--- src/rtl/quad_debounce_pkg.sv ---
// quad_debounce_pkg: shared debounce defaults and channel indices.
package quad_debounce_pkg;
  localparam int SYNC_STAGES_DEF = 2;
  localparam int STABLE_CNT_DEF  = 50000;
  localparam int CH_A = 0;
  localparam int CH_B = 1;
  localparam int CH_C = 2;
  localparam int CH_D = 3;
endpackage

--- src/rtl/debounce_chan.sv ---
// debounce_chan: synchronizer, stability counter and output flop for one raw input.
// Edge pulse outputs exist only when QUAD_DEBOUNCE_EDGE_EN is defined.
module debounce_chan #(
  parameter int SYNC_STAGES = 2,
  parameter int STABLE_CNT  = 4,
  parameter int CNT_W       = 3
) (
  input  logic i_clk,
  input  logic i_rst_n,
  input  logic i_raw,
  output logic o_level,
  output logic o_idle
`ifdef QUAD_DEBOUNCE_EDGE_EN
  ,
  output logic o_rise,
  output logic o_fall
`endif
);
  localparam logic [CNT_W-1:0] LAST = CNT_W'(STABLE_CNT - 1);
  logic [SYNC_STAGES-1:0] sync_q;
  logic [CNT_W-1:0] cnt;
  logic s, accept;
  assign s      = sync_q[SYNC_STAGES-1];
  assign accept = (s != o_level) && (cnt == LAST);
  assign o_idle = (cnt == '0) && (s == o_level);
  always_ff @(posedge i_clk or negedge i_rst_n)
    if (!i_rst_n) begin
      sync_q  <= '0;
      cnt     <= '0;
      o_level <= 1'b0;
    end else begin
      sync_q <= {sync_q[SYNC_STAGES-2:0], i_raw};
      // an agreeing sample or an accepted change both restart the count
      cnt    <= (s == o_level || accept) ? '0 : cnt + 1'b1;
      if (accept) o_level <= s;
    end
`ifdef QUAD_DEBOUNCE_EDGE_EN
  always_ff @(posedge i_clk or negedge i_rst_n)
    if (!i_rst_n) begin
      o_rise <= 1'b0;
      o_fall <= 1'b0;
    end else begin
      o_rise <= accept & s;
      o_fall <= accept & ~s;
    end
`endif
endmodule

--- src/rtl/quad_input_debouncer.sv ---
// quad_input_debouncer: four independent debounced channels plus an all-settled flag.
// Define QUAD_DEBOUNCE_EDGE_EN to add registered o_rise/o_fall pulse outputs.
module quad_input_debouncer
  import quad_debounce_pkg::*;
#(
  parameter int SYNC_STAGES = SYNC_STAGES_DEF,
  parameter int STABLE_CNT  = STABLE_CNT_DEF,
  parameter int CNT_W       = 16
) (
  input  logic       i_clk,
  input  logic       i_rst_n,
  input  logic       i_a_raw,
  input  logic       i_b_raw,
  input  logic       i_c_raw,
  input  logic       i_d_raw,
  output logic       o_a,
  output logic       o_b,
  output logic       o_c,
  output logic       o_d,
  output logic       o_stable
`ifdef QUAD_DEBOUNCE_EDGE_EN
  ,
  output logic [3:0] o_rise,
  output logic [3:0] o_fall
`endif
);
  if (STABLE_CNT < 1 || SYNC_STAGES < 2 || (STABLE_CNT - 1) >= (2 ** CNT_W))
    $error("quad_input_debouncer: illegal SYNC_STAGES/STABLE_CNT/CNT_W");
  logic [3:0] raw, level, idle;
  assign raw = {i_d_raw, i_c_raw, i_b_raw, i_a_raw};
  for (genvar i = 0; i < 4; i++) begin : g_chan
    debounce_chan #(
      .SYNC_STAGES(SYNC_STAGES),
      .STABLE_CNT (STABLE_CNT),
      .CNT_W      (CNT_W)
    ) u_chan (
      .i_clk  (i_clk),
      .i_rst_n(i_rst_n),
      .i_raw  (raw[i]),
      .o_level(level[i]),
      .o_idle (idle[i])
`ifdef QUAD_DEBOUNCE_EDGE_EN
      ,
      .o_rise (o_rise[i]),
      .o_fall (o_fall[i])
`endif
    );
  end
  assign o_a      = level[CH_A];
  assign o_b      = level[CH_B];
  assign o_c      = level[CH_C];
  assign o_d      = level[CH_D];
  assign o_stable = &idle;
endmodule

--- config.mk ---
export PLATFORM = ihp-sg13g2
export DESIGN_NAME = quad_input_debouncer
export DESIGN_NICKNAME = d
export VERILOG_FILES = /design/src/rtl/quad_debounce_pkg.sv /design/src/rtl/debounce_chan.sv /design/src/rtl/quad_input_debouncer.sv
export SDC_FILE = /design/constraint.sdc
export NUM_CORES = 1
export LEC_CHECK = 0
export BUFFER_PORTS_ARGS = -buffer_cell sg13g2_buf_1
export CORE_ASPECT_RATIO = 0.8
export CORE_MARGIN = 20
export CORE_UTILIZATION = 56
export CTS_BUF_LIST = sg13g2_buf_8
export DETAILED_ROUTE_END_ITERATION = 16
export PLACE_DENSITY = 0.79
export SLEW_MARGIN = 5
export SYNTH_ARGS = -nofsm -noshare
export SYNTH_HDL_FRONTEND = slang
export SYNTH_SLANG_ARGS = --single-unit
export TNS_END_PERCENT = 5
--- constraint.sdc ---
create_clock -name i_clk -period 1.21 [get_ports i_clk]
set_input_delay 0.1815 -clock i_clk [delete_from_list [all_inputs] [get_ports i_clk]]
set_output_delay 0.1815 -clock i_clk [all_outputs]
set_load 0.05 [all_outputs]
# Yosys cells after proc, flatten, opt, wreduce, memory -nomap -nowiden
# Cells that the tools add are included.
[word_totals]
inputBits = 6
register_bits = 76
out_inout_bits = 5
[op_classes]
n_eq_ne = 12
muxes = 4
n_reduce_logical = 17
n_addsub = 4
[op_table]
columns = ["op", "n"]
rows = [
  ["adder 16 x 1 -> 16 bit (second input constant)", 4],
  ["equality test 16 bit (second input constant)", 4],
  ["zero test 16 bit", 4],
  ["2-to-1 mux 16 bit", 4],
  ["logical AND 1 bit", 8],
  ["equality test 1 bit", 4],
  ["logical OR 1 bit", 4],
  ["!= test 1 bit", 4],
  ["AND reduction 4 bit", 1],
]

# Depth between registers and ports, before layout
# Gate-level depths: netlist of the first run.
[depth]
depth_word = 4
ltp_mapped = 6
ltp_nobuf = 4

# By module
# Synthesis of the first run repeated with hierarchy kept, for this count alone.
[hier_totals]
hier_cells = 365
hier_area_um2 = 6778.6
[modules_own_cells]
columns = ["mod", "area_per_inst_um2", "seq_area_each_um2", "cells_each", "instances"]
rows = [
  ["debounce_chan", 1691.0, 930.8, 91, 4],
  ["quad_input_debouncer", 14.5, 0.0, 1, 1],
]

# Worst setup path before layout of the first run
# Ideal clock, no wire load.
[synth_timing]
path_kind = "reg-to-reg"
startpoint = "register g_chan[0].u_chan.cnt[0]"
endpoint = "register g_chan[0].u_chan.cnt[14]"
path_slack_ps = 75
stages_incl_launch_ff = 6
arrival_time_ps = 1015
t_required_ps = 1090
path_buffers = 1
path_cell_list = "dfrbpq_1 -> and4_2 -> nand4_1 -> o21ai_1 -> buf_8 -> nor2_1"
[synth_via]
elab_chain_cells = 4
[synth_lines]
columns = ["item", "line", "source"]
rows = [
  ["from (decl)", "debounce_chan.sv:21", "logic [CNT_W-1:0] cnt;"],
  ["from (signal assigned)", "debounce_chan.sv:34", "cnt <= (s == o_level || accept) ? '0 : cnt + 1'b1;"],
  ["branches (longest 3 deep; another with adder 16 x 1 -> 16 bit)", "-", ""],
  ["2-to-1 mux 16 bit *", "debounce_chan.sv:34", ""],
]
# Every way passes the cells marked *.
# A chain may end at the register's enable or synchronous reset.

# Final worst setup path of the first run
[layout_timing]
startpoint = "register g_chan[2].u_chan.cnt[14]"
endpoint = "output o_stable"
[layout_via]
elab_chain_cells = 3
[layout_lines]
columns = ["item", "line", "source"]
rows = [
  ["from (decl)", "debounce_chan.sv:21", ""],
  ["from (signal assigned)", "debounce_chan.sv:34", ""],
  ["zero test 16 bit", "debounce_chan.sv:25", "assign o_idle = (cnt == '0) && (s == o_level);"],
  ["logical AND 1 bit", "debounce_chan.sv:25", ""],
  ["AND reduction 4 bit", "quad_input_debouncer.sv:53", "assign o_stable = &idle;"],
  ["to (decl)", "quad_input_debouncer.sv:20", "output logic o_stable"],
]
# Every way passes these cells.

==> results of run 1 <==
[worst min-delay path by stage]
stage,slack [ns],end,depth (start not counted),from
final,0.03,g_chan[2].u_chan.sync_q[0],1,i_c_raw
after global placement,0.18,g_chan[0].u_chan.sync_q[1],0,g_chan[0].u_chan.sync_q[0]
after CTS,0.03,g_chan[0].u_chan.sync_q[0],1,i_a_raw
after floorplan,0.18,g_chan[0].u_chan.sync_q[1],0,g_chan[0].u_chan.sync_q[0]
after detailed placement,0.19,g_chan[3].u_chan.sync_q[1],0,g_chan[3].u_chan.sync_q[0]
after global routing,0.008,g_chan[2].u_chan.sync_q[0],1,i_c_raw
[layout by cell type, fill, tap and decap left out, types with 4 or more instances in the layout]
cell type         n
sg13g2_xor2_1    17
sg13g2_buf_4      4
sg13g2_buf_8     18
sg13g2_nor3_1    14
sg13g2_nor4_1    20
sg13g2_xnor2_1   43
sg13g2_buf_2     12
sg13g2_dfrbpq_1  70
sg13g2_nand2_1   17
sg13g2_mux2_1     4
sg13g2_nor2_1    66
sg13g2_o21ai_1    4
sg13g2_nor4_2     9
sg13g2_and2_1     6
sg13g2_nand3_1   19
sg13g2_nand4_1   21
sg13g2_a21o_1     4
sg13g2_inv_1     18
sg13g2_buf_1     57
sg13g2_a21oi_1    4
sg13g2_dfrbpq_2   6
[registers in the layout, summed over array words and instances, names as in the netlist]
| signal | cells |
|---|---|
| g_chan.u_chan.cnt | 64 |
| g_chan.u_chan.o_level | 4 |
| g_chan.u_chan.sync_q | 8 |
[stage by stage]
| step | instance area, um2 | total power, mW |
|---|---|---|
| 2_1_floorplan | 6661 | 3.566 |
| 3_3_place_gp | 7065 | 3.632 |
| 3_5_place_dp | 7065 | 3.637 |
| 4_1_cts | 7564 | 5.310 |
| 5_1_grt | 7648 | 5.419 |
| 6_report | 7648 | 5.289 |
[worst max-delay path, delay by kind of cell (launching register included)]
kind / cells / cell delay (ns)
AND/OR/NAND/NOR: 4 / 0.69
buffers and inverters: 1 / 0.10
flip-flops: 1 / 0.18
[kinds of logic (layout without fill, tap and decap cells)]
group / Yosys count / after routing / synth area share [%]
mux: 4 / 4 / 1.090
xor+xnor: 60 / 60 / 13.08
buf+inv: 24 / 109 / 3.432
compound gates: 12 / 12 / 1.852
simple gates: 183 / 183 / 24.65
flops: 76 / 76 / 55.90
[cell usage after synthesis]
| cell type | n | area share, % |
|---|---|---|
| sg13g2_and3_1 | 2 | 0.38 |
| sg13g2_nor2_2 | 1 | 0.16 |
| sg13g2_nor4_1 | 28 | 4.6 |
| sg13g2_or3_1 | 2 | 0.38 |
| sg13g2_and2_1 | 6 | 0.82 |
| sg13g2_nor3_1 | 15 | 2.0 |
| sg13g2_xor2_1 | 17 | 3.7 |
| sg13g2_buf_4 | 2 | 0.44 |
| sg13g2_and4_2 | 1 | 0.25 |
| sg13g2_o21ai_1 | 4 | 0.54 |
| sg13g2_inv_1 | 14 | 1.1 |
| sg13g2_buf_1 | 4 | 0.44 |
| sg13g2_dfrbpq_1 | 76 | 56 |
| sg13g2_a21oi_1 | 4 | 0.54 |
| sg13g2_a21o_1 | 4 | 0.76 |
| sg13g2_and4_1 | 2 | 0.44 |
| sg13g2_xnor2_1 | 43 | 9.4 |
| sg13g2_nand3_1 | 19 | 2.6 |
| sg13g2_nand2_1 | 18 | 2.0 |
| sg13g2_nand4_1 | 21 | 3.4 |
| sg13g2_buf_8 | 4 | 1.4 |
| sg13g2_mux2_1 | 4 | 1.1 |
| sg13g2_nor4_2 | 1 | 0.33 |
| sg13g2_nor2_1 | 67 | 7.3 |
[power groups by stage]
stage | Clock, mW | Combinational [mW] | Sequential, mW
final | 1.67 | 0.151 | 3.47
after detailed placement | 0 | 0.143 | 3.49
after floorplan | 0 | 0.0690 | 3.50
after global placement | 0 | 0.139 | 3.49
after global routing | 1.78 | 0.167 | 3.47
after CTS | 1.70 | 0.147 | 3.47
[repair_timing]
| action | CTS | global route |
|---|---|---|
| resized for setup | 9 | 18 |
| setup buffers | 0 | 4 |
| hold buffers | 0 | 0 |
| pin swaps | 2 | 8 |
| endpoints found under the setup margin | 1 | 51 |
[area by class of cell]
class	count	area [um2]	area share (%)
Sequential cell	76	3734	48.83
Clock inverter	4	21.77	0.2847
Timing Repair Buffer	74	604.2	7.900
Multi-Input combinational cell	259	2811	36.75
Clock buffer	17	401.0	5.243
Inverter	14	76.20	0.9964
[layer usage]
| layer | global-route usage (%) | share of wire (%) |
|---|---|---|
| Metal2 | 15.03 | 53 |
| Metal3 | 10.58 | 45 |
| Metal4 | 0 | 1.1 |
| Metal5 | 0 | 0.18 |
==> impl.org, run 1 <==
** Critical path
- Kind of launch point of the worst setup path :: flop
- STA puts the critical path data required time at 1.03 ns.
- For this run, the slowest stage of the critical path takes 0.21 ns.
- Cell-by-cell trace of the critical path :: nor4_2, nand4_1, nor4_2, and3_1, buf_8
- The worst register-to-register path has a depth of 5.
- The most critical setup path has its endpoint at o_stable.
- In this run the worst path has a maximum fanout of 2.
- For this design, the slowest cell found on the critical path is sg13g2_nand4_1.
- Data arrival time of the worst path :: 1.19 ns
- Among the stages of the critical path, the cell type that occurs most often is sg13g2_nor4_2.
- FF-to-FF End :: g_chan[1].u_chan.cnt[15]
- The worst setup path is captured at a primary output.
- Crit Path Class :: reg -> out
- Timing startpoint of the critical path :: g_chan[2].u_chan.cnt[14]
- In this run the critical register-to-register path is launched from g_chan[1].u_chan.cnt[1].
- Across all register-to-register paths, the minimum setup slack is 0.03 ns.

** Timing
- Upper clock frequency limit :: 731.2 MHz
- Unrepaired setup endpoints after global routing :: yes
- Number of max-fanout violations in the final report :: 1
- Number of failing setup endpoints in the final timing report :: 1
- The clock arrives with 0.006151 ns of skew.
- Final cycle utilization of the critical path :: 113.0%
- Setup TNS Final :: -0.1575 ns
- Final period demand of the worst path :: 1.368 ns
- The tightest hold path in the finished design has a slack of 0.03496 ns.
- Max_slew headroom :: 88.59%
- Actual transition at the worst max-transition pin :: 0.2861 ns
- Setup slack on the critical path of the routed design comes to -0.1575 ns.
- The number of hold-slack violations in the final timing report came to 0.
- The max-slew violation total from the final report is 0.

** Clock tree
- The clock tree synthesis step divided the H-tree into 4 levels.
- In this run the deepest clock path goes through 2 buffers.
- Clock slew seen by the registers of the worst setup and hold paths :: 0.03 ns
- Latest clock arrival within the worst-skew pair :: 0.23 ns
- Counting every sink on the clock net gives 76.
- TritonCTS clock tree :: built
- Number of buffers created by CTS :: 17
- The tree is rooted in a sg13g2_buf_8.

** Power
- Power share of the clock group :: 31.6%
- The share of total power dissipated in combinational logic is 2.9%.
- Power density cells :: 691.6 nW/um2
- Per report_power, the sequential group accounts for 65.6% of the total.
- VDD IR-drop max :: 29,090 uV
- Switching share of power :: 14.33%
- Cell internal power was estimated by the tool at 4.531 mW.
- Reported leakage power :: 281.6 nW
- In this run the power spent charging and discharging nets is 758.1 uW.

** Route
- Metal3 wire len :: 4620 um
- Average via count per standard cell :: 6.200
- Initial DRT Pass Iterations :: 4
- Final Routed Wirelength :: 10,200 um
- DRC violations left :: 0
- The routed design uses 112 um of Metal4 wire.
- Post-route ant nets :: 0
- Wirelength per Cell :: 22.96 um
- For this block, the via count after detailed routing is 2,753.
- Number of DRC markers after the initial detailed-route iteration :: 163
- After detailed routing, the wire length on Metal2 is 5444 um.

** Finish
- Number of diodes added for antenna fixing :: 0
- Excluding fillers, the count of instances in the completed layout stands at 444.
- From synthesis to final layout, the design area changed by 14.82%.
- Final Core Density :: 66.64%
- Total Nets Final :: 448
- Cells with a size suffix above 1 make up 12.16% of the layout.
- Number of filler instances in the final layout :: 536

** Hold path
- The min-delay analysis places its worst path in the category in -> reg.

** Logic synthesis
- Mean post-synth cell area :: 18.55 um2
- Yosys warning count :: 1
- Post-Syn Area :: 6661 um2
- Counting every instance in the synthesized netlist gives 359.
- Counting distinct cell types in the post-synthesis netlist gives 24.
- Sequential fraction of the synthesis area :: 55.90%
- Number of nets produced by synthesis :: 365
- Post-synthesis sequential element count :: 76

** Global routing
- After global routing the overflow that remains totals 0.
- Number of global-route vias before repair :: 2,810
- The number of antenna violations at the first check in global routing was 0.
- Across every metal layer, demand over resource in global routing totals 6.285%.
- The first global-routing pass estimated 16,350 um of wire.
- Entering global routing, the biggest net connects 17 pins.

** Floorplanning
- Standard cell core area :: 11,480 um2
- Site Rows :: 25
- Once the floorplan was initialized, standard cells occupied 58.04% of the core.
- The die covers 22,270 um2.
- Top Ports :: 11
- Tap Count :: 0
- The floorplan step set the die width to 161.9 um.
- Die Height :: 137.5 um

** Placement
- During placement, the flow inserted port buffers numbering 10.
- Summed over all nets, the half-perimeter wirelength after detailed placement is 7261 um.
- Routability Congestion :: 0.4719
- Post-Place Worst Slack :: 0.02001 ns
- After detailed placement, the design holds a cell count of 419.

** Job
- The tool flagged a number of max-cap violations equal to 0.

** Outcome
- The flow ran to the end, but the final reports show violations.
- Violated checks :: fanout limit, setup timing
(Power assumes the default switching activity.)
==> run 2, diff against run 1 <==
--- a/config.mk
+++ b/config.mk
@@ -12,6 +12,7 @@
 export CTS_BUF_LIST = sg13g2_buf_8
 export DETAILED_ROUTE_END_ITERATION = 16
 export PLACE_DENSITY = 0.79
+export RECOVER_POWER = 25
 export SLEW_MARGIN = 5
 export SYNTH_ARGS = -nofsm -noshare
 export SYNTH_HDL_FRONTEND = slang
==> impl.org, run 2 (synthesis results as in run 1) <==
** Critical path
- The worst setup slack for register-to-register paths was 0.03 ns (about the same).
- FF-to-FF Start :: g_chan[1].u_chan.cnt[1]
- On the critical path, the stage with the largest delay is an instance of sg13g2_nand4_1.
- FF-to-FF End :: g_chan[1].u_chan.cnt[15]
- Walking the worst path, the cells encountered are nor4_2, nand4_1, nor4_2, and3_1, buf_8.
- Critical Path Sink :: o_stable
- The maximum fanout along the worst path came to 2 (unchanged).
- Crit Path Class :: reg -> out
- Largest delay share family, worst path :: simple AND/OR/NAND/NOR gates
- Number of buffer and inverter stages on the critical path :: 1 (unchanged)
- WP depth :: 5 (unchanged)
- Highest cell delay on the worst timing path :: 0.21 ns (about the same)
- Data arrival time of the worst path :: 1.19 ns (about the same)
- Kind of launch point of the worst setup path :: flop
- Timing startpoint of the critical path :: g_chan[2].u_chan.cnt[14]
- Among the stages of the critical path, the cell type that occurs most often is sg13g2_nor4_2.
- Worst Reg-to-Reg Cells :: 5 (unchanged)
- Critical Path RT :: 1.03 ns (about the same)
- STA classifies the critical path endpoint as a primary output.

** Floorplanning
- The die outline height is 137.5 um (unchanged).
- The area enclosed by the die boundary is 22,270 um2 (unchanged).
- The number of well taps came to 0 (unchanged).
- The number of rows created at floorplan was 25 (unchanged).
- Standard cell core area :: 11,480 um2 (unchanged)
- Top Ports :: 11 (unchanged)
- The die extent in x was 161.9 um (unchanged).
- Starting Density :: 58.04% (unchanged)

** Placement
- Post-Place Worst Slack :: 0.02001 ns (unchanged)
- Routability Congestion :: 0.4719 (unchanged)
- Port Buffers :: 10 (unchanged)
- The post-DP HPWL is 7261 um (unchanged).

** Global routing
- Residual overflow from global routing :: 0 (unchanged)
- The first-pass GRT wire length was 16,350 um (unchanged).
- The number of antenna violations at the first check in global routing was 0 (unchanged).
- Number of global-route vias before repair :: 2,810 (unchanged)
- The overall routing resource usage was 6.285% (unchanged).
- Largest net degree at the start of global routing :: 17 (unchanged)

** Finish
- The library cell used most frequently in the layout, excluding fill and tap cells, is sg13g2_dfrbpq_1.
- Largest Register :: g_chan.u_chan.cnt
- The flip-flop count of the largest register after layout came to 64 (unchanged).
- The fraction of final layout cells sized beyond drive strength 1 came to 11.94% (-0.23 points).
- Top Registers :: g_chan.u_chan.cnt (64), g_chan.u_chan.sync_q (8), g_chan.u_chan.o_level (4)
- Number of diodes added for antenna fixing :: 0 (unchanged)
- Layout-stage area growth over the synthesis result :: 14.79% (about the same)
- Final Core Density :: 66.62% (about the same)
- Total Nets Final :: 448 (unchanged)
- The top cell types in the final layout, fill and taps aside, are sg13g2_dfrbpq_1, sg13g2_nor2_1, sg13g2_buf_1.

** Timing
- The transition at the pin with the smallest max-transition slack was 0.2860 ns (-0.00008392 ns).
- The post-route fraction of the period consumed by the critical path came to 113.1% (about the same).
- The timing-limited maximum frequency came to 730.8 MHz (about the same).
- Max_slew headroom :: 88.59% (about the same)
- Setup slack of the critical path after layout :: -0.1583 ns (-0.0007800 ns)
- The post-layout minimum cycle time came to 1.368 ns (+0.0007800 ns).
- The count of final setup violators was 1 (unchanged).
- The number of hold-slack violations in the final timing report came to 0 (unchanged).
- The max-slew violation total from the final report is 0 (unchanged).
- Unrepaired setup endpoints after global routing :: yes
- Number of max-fanout violations in the final report :: 1 (unchanged)
- Clock Skew :: 0.006148 ns (-0.000002360 ns)

** Clock tree
- Number of H-tree levels :: 4 (unchanged)
- Number of buffers created by CTS :: 17 (unchanged)
- TritonCTS clock tree :: built
- Clock slew seen by the registers of the worst setup and hold paths :: 0.03 ns (about the same)
- The maximum clock insertion buffer count was 2 (unchanged).
- The clock latency on the worst-skew pair is 0.23 ns (about the same).
- Buffer type at the clock tree root :: sg13g2_buf_8
- The cts-stage hold buffer count came to 0 (unchanged).
- The TritonCTS sink count came to 76 (unchanged).

** Power
- The power share of the sequential group is 65.6% (about the same).
- Power density cells :: 691.7 nW/um2 (about the same)
- The switching part of the total was 14.33% (about the same).
- The net switching power was 757.9 uW (about the same).
- The leakage power is 281.9 nW (+0.12%).
- The internal power was 4.531 mW (about the same).
- The proportion of power drawn by the clock network is 31.6% (about the same).
- Fraction of power consumed by combinational cells :: 2.9% (about the same)
- VDD IR-drop max :: 29,090 uV (about the same)

** Hold path
- Worst hold path type :: in -> reg

** Route
- Final Routed Wirelength :: 10,200 um (about the same)
- The via total after detailed routing is 2,753 (unchanged).
- Average via count per standard cell :: 6.200 (unchanged)
- The DRC violations left was 0 (unchanged).
- The per-cell routed wire length came to 22.96 um (about the same).
- Post-route ant nets :: 0 (unchanged)
- Number of DRC markers after the initial detailed-route iteration :: 163 (unchanged)
- The detailed-routing iteration count for the pre-antenna-repair pass was 4 (unchanged).

** Job
- The number of maximum-capacitance violations came to 0 (unchanged).

** Outcome
- Violated checks :: fanout limit, setup timing
- Result of the run :: complete, but fails checks
==> run 2: changes by cell type in the layout (fill, tap and decap cells not counted) <==
cell	change
sg13g2_buf_2	-1
sg13g2_buf_1	+1
==> run 2: through the flow <==
stage / instances / power (mW) / area [um2] / hold WS (ns) / setup TNS, ns
6_report: 444 / 5.289 / 7646 / 0.03501 / -0.1583
5_1_grt: 444 / 5.418 / 7646 / 0.007597 / -0.7501
4_1_cts: 440 / 5.310 / 7564 / 0.02654 / -0.1351
3_5_place_dp: 419 / 3.637 / 7065 / 0.1854 / 0
3_3_place_gp: 419 / 3.632 / 7065 / 0.1848 / 0
2_1_floorplan: 359 / 3.566 / 6661 / 0.1836 / 0
==> run 2: routing by layer <==
| layer | wire [um] | global-route usage, % | vias up |
|---|---|---|---|
| Metal5 | 18 | 0 | - |
| Metal4 | 110 | 0 | 4 |
| Metal3 | 4619 | 10.58 | 35 |
| Metal2 | 5447 | 15.03 | 1248 |
| Metal1 | - | - | 1466 |
==> run 2: power by group through the flow <==
stage	combinational [mW]	clock, mW	sequential (mW)
2_1_floorplan	0.0690	0	3.50
5_1_grt	0.167	1.78	3.47
4_1_cts	0.147	1.70	3.47
3_3_place_gp	0.139	0	3.49
3_5_place_dp	0.143	0	3.49
6_report	0.151	1.67	3.47
==> run 2: repair_timing <==
| item | CTS | global route |
|---|---|---|
| setup buffers | 0 | 4 |
| pin swaps | 2 | 8 |
| resized for setup | 9 | 18 |
| setup endpoints to repair | 1 | 51 |
==> run 2: how the worst min path moves through the flow <==
| stage | slack [ns] | startpoint | to | cells past startpoint |
|---|---|---|---|---|
| finish | 0.04 | i_c_raw | g_chan[2].u_chan.sync_q[0] | 1 |
| global route | 0.008 | i_c_raw | g_chan[2].u_chan.sync_q[0] | 1 |
| CTS | 0.03 | i_a_raw | g_chan[0].u_chan.sync_q[0] | 1 |
| detailed placement | 0.19 | g_chan[3].u_chan.sync_q[0] | g_chan[3].u_chan.sync_q[1] | 0 |
| global placement | 0.18 | g_chan[0].u_chan.sync_q[0] | g_chan[0].u_chan.sync_q[1] | 0 |
| floorplan | 0.18 | g_chan[0].u_chan.sync_q[0] | g_chan[0].u_chan.sync_q[1] | 0 |
==> run 2: layout make-up <==
| type | instances | area (um2) |
|---|---|---|
| fill | 535 | 3830 |
| clock inverter | 4 | 21.77 |
| inverter | 14 | 76.20 |
| multi-input combinational | 259 | 2811 |
| sequential | 76 | 3734 |
| clock buffer | 17 | 401.0 |
| timing repair buffer | 74 | 602.4 |
